File: config.mk
export PLATFORM = asap7
export DESIGN_NAME = seg_scan_driver_flat
export DESIGN_NICKNAME = d
export VERILOG_FILES = /design/src/rtl/seg_scan_driver_if.sv /design/src/rtl/seg_scan_driver.sv /design/src/flat_wrapper.sv
export SDC_FILE = /design/constraint.sdc
export NUM_CORES = 1
export LEC_CHECK = 0
export BUFFER_PORTS_ARGS = -buffer_cell BUFx2_ASAP7_75t_R
export CAP_MARGIN = 20
export CORE_ASPECT_RATIO = 0.8
export CORE_MARGIN = 0.75
export CORE_UTILIZATION = 30
export CORNER = WC
export CTS_CLUSTER_DIAMETER = 50
export DETAILED_ROUTE_END_ITERATION = 7
export GPL_TIMING_DRIVEN = 1
export PLACE_DENSITY = 0.54
export SYNTH_ARGS = -nofsm -noshare
export SYNTH_HDL_FRONTEND = slang
export SYNTH_SLANG_ARGS = --single-unit
File: constraint.sdc
# times in ps, capacitances in fF
create_clock -name clk -period 867 [get_ports clk]
set_clock_uncertainty 15 [all_clocks]
set_input_delay 43.35 -clock clk [delete_from_list [all_inputs] [get_ports clk]]
set_output_delay 43.35 -clock clk [all_outputs]
set_load 10 [all_outputs]
File: src/rtl/seg_scan_driver_if.sv
// Bus between the datapath and the 7-segment scan driver.
// Handshake: load is a valid-only strobe with no ready; data is captured on
// every rising edge where load=1 and the driver can never stall the writer.
// Display pins (seg, an, frame_tick) are driver outputs and are always valid.
interface seg_scan_driver_if #(
    parameter int NUM_DIGITS = 4
);
    logic                      enable;
    logic                      load;
    logic [4*NUM_DIGITS-1:0]   data;
    logic [NUM_DIGITS-1:0]     digit_en;
    logic [NUM_DIGITS-1:0]     blink;
    logic [6:0]                seg;
    logic [NUM_DIGITS-1:0]     an;
    logic                      frame_tick;

    modport master (
        output enable, load, data, digit_en, blink,
        input  seg, an, frame_tick
    );

    modport slave (
        input  enable, load, data, digit_en, blink,
        output seg, an, frame_tick
    );
endinterface

File: src/rtl/seg_scan_driver.sv
// Time-multiplexed multi-digit hex 7-segment driver.
// A prescaler divides each digit slot into SCAN_DIV cycles; the first cycle of
// every slot is blanked to avoid ghosting. Loaded values sit in a pending
// register and are applied only at frame wrap, so a frame never tears; the very
// first load after reset is shown at once.
// Optional feature macro: SEG_BLINK_EN (per-digit blinking, BLINK_FRAMES frames
// per half-period). Without it the blink input is ignored.
module seg_scan_driver #(
    parameter int NUM_DIGITS   = 4,
    parameter int SCAN_DIV     = 1000,
    parameter int BLINK_FRAMES = 64
) (
    input  logic             clk,
    input  logic             rst_n,
    seg_scan_driver_if.slave bus
);
    localparam int IDX_W = (NUM_DIGITS > 1) ? $clog2(NUM_DIGITS) : 1;
    localparam int PRE_W = $clog2(SCAN_DIV);
    localparam int DW    = 4 * NUM_DIGITS;
    localparam logic [PRE_W-1:0] PRE_LAST = PRE_W'(SCAN_DIV - 1);
    localparam logic [IDX_W-1:0] IDX_LAST = IDX_W'(NUM_DIGITS - 1);

    logic [PRE_W-1:0]      presc_q, presc_d;
    logic [IDX_W-1:0]      idx_q, idx_d;
    logic [DW-1:0]         pend_q, pend_d;
    logic                  pend_valid_q, pend_valid_d;
    logic [DW-1:0]         shown_q, shown_d;
    logic                  loaded_q, loaded_d;
    logic [6:0]            seg_q, seg_d;
    logic [NUM_DIGITS-1:0] an_q, an_d;
    logic                  tick_q, tick_d;

    logic                  slot_last;
    logic                  frame_wrap;
    logic                  blink_hide;

    assign slot_last  = (presc_q == PRE_LAST);
    assign frame_wrap = bus.enable && slot_last && (idx_q == IDX_LAST);

    // Fixed hex font, seg[6:0] = {a,b,c,d,e,f,g}.
    function automatic logic [6:0] font(input logic [3:0] n);
        logic [6:0] s;
        s = 7'h00;
        case (n)
            4'h0: s = 7'h7E;
            4'h1: s = 7'h30;
            4'h2: s = 7'h6D;
            4'h3: s = 7'h79;
            4'h4: s = 7'h33;
            4'h5: s = 7'h5B;
            4'h6: s = 7'h5F;
            4'h7: s = 7'h70;
            4'h8: s = 7'h7F;
            4'h9: s = 7'h7B;
            4'hA: s = 7'h77;
            4'hB: s = 7'h1F;
            4'hC: s = 7'h4E;
            4'hD: s = 7'h3D;
            4'hE: s = 7'h4F;
            4'hF: s = 7'h47;
            default: s = 7'h00;
        endcase
        return s;
    endfunction

`ifdef SEG_BLINK_EN
    localparam int FC_W = (BLINK_FRAMES > 1) ? $clog2(BLINK_FRAMES) : 1;
    localparam logic [FC_W-1:0] FC_LAST = FC_W'(BLINK_FRAMES - 1);

    logic [FC_W-1:0] fcnt_q, fcnt_d;
    logic            phase_q, phase_d;

    // Frame counter: toggles blink phase every BLINK_FRAMES frame wraps.
    always_comb begin
        fcnt_d  = fcnt_q;
        phase_d = phase_q;
        if (frame_wrap) begin
            if (fcnt_q == FC_LAST) begin
                fcnt_d  = '0;
                phase_d = ~phase_q;
            end else begin
                fcnt_d = fcnt_q + 1'b1;
            end
        end
    end

    // Blink state register.
    always_ff @(posedge clk or negedge rst_n) begin
        if (!rst_n) begin
            fcnt_q  <= '0;
            phase_q <= 1'b0;
        end else begin
            fcnt_q  <= fcnt_d;
            phase_q <= phase_d;
        end
    end

    assign blink_hide = phase_q & bus.blink[idx_q];
`else
    logic unused_blink;
    assign unused_blink = ^bus.blink;
    assign blink_hide   = 1'b0;
`endif

    // Scan position, shadowed display value and next registered outputs.
    always_comb begin
        presc_d      = presc_q;
        idx_d        = idx_q;
        pend_d       = pend_q;
        pend_valid_d = pend_valid_q;
        shown_d      = shown_q;
        loaded_d     = loaded_q;
        seg_d        = 7'h00;
        an_d         = '0;
        tick_d       = 1'b0;

        if (bus.enable) begin
            if (slot_last) begin
                presc_d = '0;
                idx_d   = (idx_q == IDX_LAST) ? '0 : idx_q + 1'b1;
            end else begin
                presc_d = presc_q + 1'b1;
            end
            tick_d = frame_wrap;
            // First cycle of a slot is the anti-ghosting gap.
            if ((presc_q != '0) && bus.digit_en[idx_q] && !blink_hide) begin
                an_d  = NUM_DIGITS'(1) << idx_q;
                seg_d = font(shown_q[{idx_q, 2'b00} +: 4]);
            end
        end

        // Wrap applies the value pending before this edge; a load on the same
        // edge lands in pending for the next wrap.
        if (frame_wrap && pend_valid_q) begin
            shown_d      = pend_q;
            pend_valid_d = 1'b0;
        end

        if (bus.load) begin
            if (!loaded_q) begin
                shown_d  = bus.data;
                loaded_d = 1'b1;
            end else begin
                pend_d       = bus.data;
                pend_valid_d = 1'b1;
            end
        end
    end

    // State and output registers.
    always_ff @(posedge clk or negedge rst_n) begin
        if (!rst_n) begin
            presc_q      <= '0;
            idx_q        <= '0;
            pend_q       <= '0;
            pend_valid_q <= 1'b0;
            shown_q      <= '0;
            loaded_q     <= 1'b0;
            seg_q        <= 7'h00;
            an_q         <= '0;
            tick_q       <= 1'b0;
        end else begin
            presc_q      <= presc_d;
            idx_q        <= idx_d;
            pend_q       <= pend_d;
            pend_valid_q <= pend_valid_d;
            shown_q      <= shown_d;
            loaded_q     <= loaded_d;
            seg_q        <= seg_d;
            an_q         <= an_d;
            tick_q       <= tick_d;
        end
    end

    assign bus.seg        = seg_q;
    assign bus.an         = an_q;
    assign bus.frame_tick = tick_q;
endmodule

File: src/flat_wrapper.sv
// flat-port wrapper written by rule: the top's interface ports become plain ports
module seg_scan_driver_flat 
#(
    parameter int NUM_DIGITS   = 4,
    parameter int SCAN_DIV     = 1000,
    parameter int BLINK_FRAMES = 64
)
  (clk, rst_n, bus_enable, bus_load, bus_data, bus_digit_en, bus_blink, bus_seg, bus_an, bus_frame_tick);
  seg_scan_driver_if #(.NUM_DIGITS(NUM_DIGITS)) bus_i ();
  input  logic clk;
  input  logic rst_n;
  input wire logic [$bits(bus_i.enable)-1:0] bus_enable;
  input wire logic [$bits(bus_i.load)-1:0] bus_load;
  input wire logic [$bits(bus_i.data)-1:0] bus_data;
  input wire logic [$bits(bus_i.digit_en)-1:0] bus_digit_en;
  input wire logic [$bits(bus_i.blink)-1:0] bus_blink;
  output wire logic [$bits(bus_i.seg)-1:0] bus_seg;
  output wire logic [$bits(bus_i.an)-1:0] bus_an;
  output wire logic [$bits(bus_i.frame_tick)-1:0] bus_frame_tick;
  assign bus_i.enable = bus_enable;
  assign bus_i.load = bus_load;
  assign bus_i.data = bus_data;
  assign bus_i.digit_en = bus_digit_en;
  assign bus_i.blink = bus_blink;
  assign bus_seg = bus_i.seg;
  assign bus_an = bus_i.an;
  assign bus_frame_tick = bus_i.frame_tick;
  seg_scan_driver #(.NUM_DIGITS(NUM_DIGITS), .SCAN_DIV(SCAN_DIV), .BLINK_FRAMES(BLINK_FRAMES)) u_core (.clk(clk), .rst_n(rst_n), .bus(bus_i));
endmodule
==> metrics, run 1 <==
Clock Pin Slew Worst Setup and Hold Paths=31 ps; total of fill cells in the finished design=slightly below 800; remaining design rule violation count=0; synthesis-to-layout area growth=23.8%; overall die width=15.3 um; RR Startpoint=u_core.idx_q[0]; gp weighted congestion=0.516; total global routing track utilization=5.72%; Buf+Inv Stages, Crit Path=1; Yosys warning total=1; vias in the first global route=around 2.9k; worst path cell trace=INVx2, OA211x2, OR4x1, XNOR2x2, AOI221x1; instance area after placement=51.5 um^2; category of the worst setup path capture point=register; highest ir drop seen on vdd=approximately 840 uV; Core Area=between 100 and 150 um^2; CP Data Required Time=908 ps; flip-flop and latch count after synthesis=58; clock buffer count from CTS=9; endpoint of the lowest-slack register-to-register path=u_core.bus.seg[5]; Worst setup startpoint=u_core.idx_q[0]; fraction of layout cells with a size suffix above 1=35.5%; fmax=1.94 GHz; crit-path leading delay family=flip-flops; Avg WL per Cell=1.60 um; clk buf depth=2; final WL=831 um; io pins=40; power density normalized to cell area=between 2000 and 3000 nW/um^2; Cell Count Post-Placement=462; post-route minimum period=between 500 and 600 ps; CP startpoint kind=register; insertion delay of the later-clocked pin in the worst-skew pair=90 ps; crit path max-delay cell type=DFFASRHQNx1_ASAP7_75t_R; clock tree from TritonCTS=built; top-count cell post-synth=DFFASRHQNx1_ASAP7_75t_R; Non-Filler Instances=between 500 and 600; unrepaired setup endpoints after global routing=no; most common flop cell mapped by yosys=DFFASRHQNx1_ASAP7_75t_R; end point of the critical path=u_core.bus.seg[5]; worst-case reg-to-reg path depth=5; final hold violation count=0; number of core rows=40; Synth area leader=DFFASRHQNx1_ASAP7_75t_R; worst max-slew margin expressed relative to the limit=30.2%; Hold WC Path Type=input port to register; slew at the pin closest to its max-slew limit=223 ps; data arrival time of the critical path=556 ps; post-route setup slack=352 ps; post-synthesis area per instance=0.150 um^2; die span in y=12.5 um; static leakage=489 nW; average vias per placed instance=6.15; setup slack of the most critical reg-to-reg path=~350 ps; Synth top area share=48.3%; Vias=3194; number of nets at the end of the flow=462; detailed placement HPWL=roughly 570 um; count of pins over their slew limit=0; Syn Inst Count=304; final hold slack=5.26 ps; Largest stage delay, worst path=between 150 and 200 ps; PnR Total Power=between 0.15 and 0.2 mW; number of hold buffers added after CTS=38; die area=191 um^2; pin count of the biggest net entering global routing=38; Syn Std Cell Area=45.5 um^2; CTS sink cnt=58; root buffer cell=BUFx4_ASAP7_75t_R; final-layout setup total negative slack=0 ps; outcome=finished, final reports clean; final worst-path cycle share=59.4%; effective utilization at floorplan=30.7%; # H-tree levels=3; synth cell count leaders=DFFASRHQNx1_ASAP7_75t_R, INVx1_ASAP7_75t_R, AND3x1_ASAP7_75t_R; initial drt markers=80; first-pass GRT wire length=1380 um; DRT Pass-1 Iters=4; post-detailed-route count of antenna-violating nets=0; Final Instance Area=~56 um^2; number of cells on the critical path=5; final setup violation count=0; ranking of synthesized cells by area=DFFASRHQNx1_ASAP7_75t_R, INVx1_ASAP7_75t_R, AND3x1_ASAP7_75t_R; number of different library cells in the post-synthesis netlist=39; Antenna Cells=0; total of buffers placed on input and output ports=35; type of the worst setup path=register to register; setup fix buffers added after clock tree synthesis=0; sequential area share after synthesis=around half; Overflow after GRT=0; share of synthesized flip-flops with an asynchronous set or reset=100%; Max-Cap Viols=0; share of the core filled with cells in the final layout=38.1%; Post-Place Worst Slack=roughly 350 ps; largest driver fanout on the critical path=14
## where the power goes
| group | internal (mW) | switching, mW | total, mW |
|---|---|---|---|
| clock | 0.0271 | 0.0230 | 0.0502 |
| sequential | 0.0596 | 0.00959 | 0.0693 |
| combinational | 0.0219 | 0.0212 | 0.0433 |
| total | 0.109 | 0.0537 | 0.163 |
## sequential cells by signal, indices dropped and copies added, names as in the netlist
register               cells
u_core.shown_q            16
u_core.presc_q            10
u_core.bus.seg             7
u_core.bus.an              4
u_core.idx_q               2
u_core.pend_q             16
u_core.pend_valid_q        1
u_core.loaded_q            1
u_core.bus.frame_tick      1
## routing by layer
metal / global-route usage (%) / routed length, um
M7: 0 / 0
M6: 0 / 0
M5: 1.75 / 22
M4: 2.03 / 51
M3: 10.6 / 378
M2: 13.9 / 379
## worst min-delay path by stage
stage	from	slack, ps	cells past startpoint	end
finish	bus_data[12]	5	3	u_core.shown_q[12]
global route	bus_data[12]	2	3	u_core.shown_q[12]
detailed placement	bus_data[1]	67	2	u_core.pend_q[1]
global placement	bus_data[15]	67	2	u_core.pend_q[15]
floorplan	rst_n	0.1	0	u_core.bus.an[0]
CTS	bus_enable	0.3	3	u_core.presc_q[0]
## tightest hold or removal path, stage by stage
cell                 delay (ps)
BUFx2_ASAP7_75t_R            23
BUFx2_ASAP7_75t_R            29
AO221x1_ASAP7_75t_R          39
## final cells by class
class,count,area (um^2),area share (%)
multi-input cells,175,19.6,34.7
clock inverters,3,0.233,0.414
inverters,54,2.38,4.22
flip-flops and latches,58,22.0,39.0
tie cells,58,2.54,4.50
repair buffers,78,5.77,10.2
clock buffers,13,1.57,2.79
well taps,80,2.33,4.14
## cell usage in the layout, fill, tap and decap left out, drive strengths merged, types with 12 or more instances in the layout
master and n:
TIEHI 58, AO21 23, OA211 12, AND3 23
NOR2 19, DFFASRHQN 58, INV 57, AO221 14
BUF 91, NAND2 12, AND2 14
## kinds of logic after synthesis
family          count (synthesis)  synth area share (%)
simple gates                   98                  20.3
buf+inv                        70                  8.68
compound gates                 69                  19.9
flops                          58                  48.3
xor+xnor                        7                  2.47
fa+ha+maj                       1                 0.288
other cells                     1                0.0961
Note: power is estimated with default switching activity, not from simulation.
==> inputs of run 2 (changes only) <==
Settings changed: PLACE_DENSITY 0.54 to 0.56.
Clock period 867 ps to 430 ps, I/O delays scaled along.
==> run 2 against run 1 <==
- the flow now finishes with violations (negative setup slack)
- combinational power rose by 150%
- register-to-register slack worse by 360 ps
- die area is the same
- cell count grew 7.5%
- fmax increased by 17%
- critical path depth is 1 higher
- power is 110% higher
- clock power rose by 120%
- first-iteration DRC count rose by 10%
- sequential power is 93% higher
- critical path type unchanged
- critical endpoint is now u_core.shown_q[4]
- largest power group unchanged
- highest routed layer unchanged
==> metrics, run 2 (synthesis gave the netlist of run 1 again) <==
most used routing layer in global routing=M2; fraction of M4 tracks used by global routing=2.66%; share of the core filled with cells in the final layout=between 40% and 50%; part of the total power dissipated in the clock network=between 30% and 40%; share of total power in sequential cells=38.2%; number of core rows=40; data arrival time of the critical path=between 400 and 500 ps; insertion delay of the later-clocked pin in the worst-skew pair=89 ps; average vias per placed instance=a little under 6; total global routing track utilization=5.87%; Vias=3251; effective utilization at floorplan=30.7%; worst path cell trace=OR3x1, OR4x2, NOR3x2, BUFx6f, AND3x1, AO221x2; outcome=finished, violations left; switching fraction of total power=31.1%; logic gate share of total power=30.5%; Avg WL per Cell=1.51 um; Core Area=~150 um^2; final worst-path cycle share=102%; vias in the first global route=3145; largest registers=u_core.pend_q: 16 flops, u_core.shown_q: 16 flops, u_core.presc_q: 10 flops; post-detailed-route count of antenna-violating nets=0; final WL=844 um; Buf+Inv Stages, Crit Path=1; most common cell after layout, fill and taps aside=BUFx2_ASAP7_75t_R; worst max-slew margin expressed relative to the limit=46.2%; violations in the final reports=negative setup slack; slew at the pin closest to its max-slew limit=172 ps; crit-path leading delay family=simple AND/OR/NAND/NOR gates; DRT Pass-1 Iters=4; detailed placement HPWL=598 um; CTS sink cnt=58; Post-Place Worst Slack=-5.10 ps; category of the worst setup path capture point=register; commonest cells after routing, fill and taps aside=BUFx2_ASAP7_75t_R, DFFASRHQNx1_ASAP7_75t_R, TIEHIx1_ASAP7_75t_R; number of nets at the end of the flow=between 500 and 600; root buffer cell=BUFx4_ASAP7_75t_R; Hold WC Path Type=input port to register; clk buf depth=2; pin count of the biggest net entering global routing=38; CP startpoint kind=register; initial drt markers=88; io pins=40; Overflow after GRT=0; fmax=2.28 GHz; Antenna Cells=0; post-route setup slack=-9.40 ps; clock tree from TritonCTS=built; Clock Pin Slew Worst Setup and Hold Paths=between 30 and 40 ps; highest ir drop seen on vdd=between 2000 and 2500 uV; Global Route M3 Usage=roughly 11%; count of pins over their slew limit=0; post-route minimum period=approximately 440 ps; clock buffer count from CTS=9; fraction of layout cells with a size suffix above 1=around 41%; type of the worst setup path=register to register; first-pass GRT wire length=1410 um; instance area after placement=between 50 and 60 um^2; die area=191 um^2; synthesis-to-layout area growth=31.8%; # H-tree levels=3; overall die width=15.3 um; gp weighted congestion=0.535; static leakage=between 500 and 600 nW; Max-Cap Viols=0; final setup violation count=11; crit path max-delay cell type=DFFASRHQNx1_ASAP7_75t_R; power density normalized to cell area=5830 nW/um^2; die span in y=12.5 um; total of buffers placed on input and output ports=35; internal power consumption=0.240 mW; unrepaired setup endpoints after global routing=yes; power spent charging and discharging nets=0.109 mW; CP Data Required Time=476 ps; fraction of M2 tracks used by global routing=13.2%; final hold violation count=0; largest driver fanout on the critical path=11; Final Instance Area=60.0 um^2; Largest stage delay, worst path=between 90 and 100 ps; remaining design rule violation count=0
==> run 2: cell types whose count changed in the layout (fill, tap and decap cells not counted) <==
cell | before | now
BUFx2_ASAP7_75t_R | 77 | 108
BUFx6f_ASAP7_75t_R | 1 | 6
AND2x2_ASAP7_75t_R | 14 | 12
AND2x4_ASAP7_75t_R | 0 | 2
BUFx3_ASAP7_75t_R | 1 | 3
BUFx5_ASAP7_75t_R | 0 | 2
BUFx8_ASAP7_75t_R | 1 | 3
INVx3_ASAP7_75t_R | 2 | 0
INVx4_ASAP7_75t_R | 1 | 0
==> run 2: final cells by class <==
class                   instances  area, um^2
well taps                      80        2.33
repair buffers                117        9.10
flip-flops and latches         58        22.0
clock buffers                  16        2.00
multi-input cells             175        19.7
inverters                      54        2.38
fillers                       791        88.1
tie cells                      58        2.54
==> run 2: worst paths after layout <==
path | start | to | slack, ps | depth (start not counted)
hold reg to reg | u_core.pend_valid_q | u_core.pend_valid_q | 98 | 2
max in group asynchronous | rst_n | u_core.pend_q[1] | 345 | 5
setup / recovery | u_core.presc_q[7] | u_core.shown_q[4] | -9 | 6
min in group asynchronous | rst_n | u_core.bus.an[3] | 13 | 5
setup reg to reg | u_core.presc_q[7] | u_core.shown_q[4] | -9 | 6
hold / removal | bus_data[13] | u_core.shown_q[13] | 8 | 4
==> run 2: stage by stage <==
step | std cells | hold WS [ps] | power [mW] | TNS [ps]
after CTS | 556 | 0.0139 | 0.352 | -60.3
after floorplan | 361 | -21.7 | 0.212 | -175
after detailed placement | 484 | 45.6 | 0.234 | -32.4
after global placement | 484 | 45.4 | 0.233 | 0
after global routing | 558 | 1.17 | 0.363 | -187
final | 558 | 7.56 | 0.350 | -81.7
==> run 2: power groups by stage <==
stage / registers [mW] / logic (mW) / clock network [mW]
after detailed placement: 0.136 / 0.0986 / 0
final: 0.134 / 0.107 / 0.109
after CTS: 0.133 / 0.107 / 0.112
after global placement: 0.136 / 0.0975 / 0
after global routing: 0.135 / 0.112 / 0.116
after floorplan: 0.137 / 0.0752 / 0
==> run 2: per-layer routing <==
metal	part of all wire [%]	up-vias	routed length [um]
M1	-	1314	-
M2	43	1773	365
M6	0	0	0
M7	0	-	0
M3	47	135	399
M4	7.0	29	59
M5	2.4	0	20
==> run 2: timing repair <==
action | CTS | global route
hold endpoints to repair | 72 | 2
pin swaps | 7 | 2
setup endpoints to repair | 11 | 18
hold buffers | 56 | 2
setup buffers | 0 | 0
==> run 2: worst register-to-register path, delay by kind of cell, from the launching register on <==
family | cells | stage delay (ps)
buf+inv | 1 | 41
simple gates | 4 | 223
flops | 1 | 100
compound gates | 1 | 32
==> inputs of run 3 (changes only) <==
Settings changed: CELL_PAD_IN_SITES_DETAIL_PLACEMENT set to 1, CELL_PAD_IN_SITES_GLOBAL_PLACEMENT set to 2, PLACE_DENSITY 0.56 to 0.72.
==> run 3 against run 2 <==
- the run still ends with negative setup slack unresolved
- sequential share of layout area shrank 0.071 points
- cell count rose by 0.90%
- routed wire length increased by 11%
- flip-flop and latch count unchanged
- combinational power is essentially flat
- fmax fell by 0.35%
- worst hold slack worse by 1.9 ps
- non-clock buffer count rose by 8
- final area grew 0.19%
==> metrics, run 3 (synthesis gave the netlist of run 1 again) <==
outcome=finished, violations left; violations in the final reports=negative setup slack; largest driver fanout on the critical path=3; final hold violation count=0; Max-Cap Viols=0; total of buffers placed on input and output ports=35; Final Instance Area=roughly 60 um^2; io pins=40; Hold WC Path Type=input port to asynchronous set/reset pin; worst max-slew margin expressed relative to the limit=40.6%; instance area after placement=between 50 and 60 um^2; average vias per placed instance=6.00; slew at the pin closest to its max-slew limit=roughly 190 ps; post-route minimum period=441 ps; register cell area after layout=22.0 um^2; number of core rows=40; M3 Wirelength=442 um; final worst-path cycle share=103%; effective utilization at floorplan=30.7%; worst-case reg-to-reg path depth=6; PnR Total Power=0.329 mW; number of nets at the end of the flow=509; Overflow after GRT=0; detailed placement HPWL=between 600 and 700 um; clk buf depth=2; clock tree from TritonCTS=built; fmax=2.27 GHz; footprint of the multi-input gates=19.7 um^2; commonest cells after routing, fill and taps aside=BUFx2_ASAP7_75t_R, DFFASRHQNx1_ASAP7_75t_R, TIEHIx1_ASAP7_75t_R; first-pass GRT wire length=approximately 1600 um; initial drt markers=98; die span in y=12.5 um; vias in the first global route=3334; crit path max-delay cell type=DFFASRHQNx1_ASAP7_75t_R; data arrival time of the critical path=513 ps; final setup violation count=19; Cell Count Post-Placement=490; total global routing track utilization=6.56%; category of the worst setup path capture point=register; die area=191 um^2; post-route setup slack=-10.9 ps; DRT Pass-1 Iters=4; # H-tree levels=3; static leakage=564 nW; final WL=935 um; post-detailed-route count of antenna-violating nets=0; Non-Filler Instances=563; overall die width=~15 um; share of the core filled with cells in the final layout=40.6%; gp weighted congestion=0.512; synthesis-to-layout area growth=32.0%; worst path cell trace=OR3x1, OR4x2, BUFx6f, OR4x1, OA211x2, AO21x1; top layer reached by signal wires=M5; RR Startpoint=u_core.presc_q[5]; Avg WL per Cell=1.66 um; setup slack of the most critical reg-to-reg path=-11 ps; Routed M4 length=51 um; unrepaired setup endpoints after global routing=yes; root buffer cell=BUFx4_ASAP7_75t_R; highest ir drop seen on vdd=1900 uV; CTS sink cnt=58; count of pins over their slew limit=0; total of fill cells in the finished design=944; clock buffer count from CTS=9; detailed-routing wirelength on M2=about 420 um; Post-Place Worst Slack=-11.3 ps; endpoint of the lowest-slack register-to-register path=u_core.shown_q[9]; CP Data Required Time=502 ps; insertion delay of the later-clocked pin in the worst-skew pair=89 ps; power density normalized to cell area=approximately 5500 nW/um^2; remaining design rule violation count=0; Core Area=around 150 um^2; pin count of the biggest net entering global routing=32; Vias=3378; type of the worst setup path=register to register; CP startpoint kind=register; final-layout setup total negative slack=-76.4 ps; largest registers=u_core.pend_q: 16 flops, u_core.shown_q: 16 flops, u_core.presc_q: 10 flops; most common cell after layout, fill and taps aside=BUFx2_ASAP7_75t_R; Antenna Cells=0; Largest stage delay, worst path=98 ps; Clock Pin Slew Worst Setup and Hold Paths=29 ps; final hold slack=5.64 ps; fraction of layout cells with a size suffix above 1=41.8%
==> run 3: report_power, final <==
group          leakage [nW]  internal (mW)  switching, mW
Clock                  23.3         0.0450         0.0407
Combinational           410         0.0559         0.0538
Sequential              130          0.120         0.0128
==> run 3: area by class of cell <==
| class | count | area share (%) |
|---|---|---|
| Sequential cell | 58 | 36.6 |
| Clock buffer | 13 | 2.35 |
| Tie cell | 58 | 4.22 |
| Timing Repair Buffer | 125 | 16.3 |
| Inverter | 54 | 3.98 |
| Multi-Input combinational cell | 175 | 32.7 |
| Tap cell | 80 | 3.88 |
==> run 3: layer usage <==
| layer | global-route usage (%) | up-vias |
|---|---|---|
| M1 | - | 1327 |
| M2 | 15.2 | 1922 |
| M3 | 12.6 | 106 |
| M4 | 2.79 | 23 |
| M5 | 1.59 | 0 |
| M6 | 0 | 0 |
| M7 | 0 | - |
==> run 3: repair_timing <==
action	4_1_cts	5_1_grt
hold buffers	54	2
hold endpoints to repair	62	2
setup endpoints to repair	20	25
gates resized for setup	6	3
gates cloned	2	0
pin swaps	5	1
setup buffers	1	1
==> run 3: worst max path at each step <==
stage                      start                 end  slack (ps)  cells after the start
2_1_floorplan  u_core.presc_q[5]   u_core.shown_q[0]         -16                      6
3_3_place_gp   u_core.presc_q[5]  u_core.shown_q[10]          -7                      6
3_5_place_dp   u_core.presc_q[5]   u_core.shown_q[9]         -11                      6
4_1_cts        u_core.presc_q[5]   u_core.shown_q[9]         -14                      6
5_1_grt        u_core.presc_q[7]   u_core.shown_q[9]         -21                      6
6_report       u_core.presc_q[5]   u_core.shown_q[9]         -11                      6
==> run 3: worst max-delay path, delay by kind of cell, from the launching register on <==
family	cells	cell delay, ps
simple gates	3	198
flops	1	98
compound gates	2	90
buf+inv	1	36
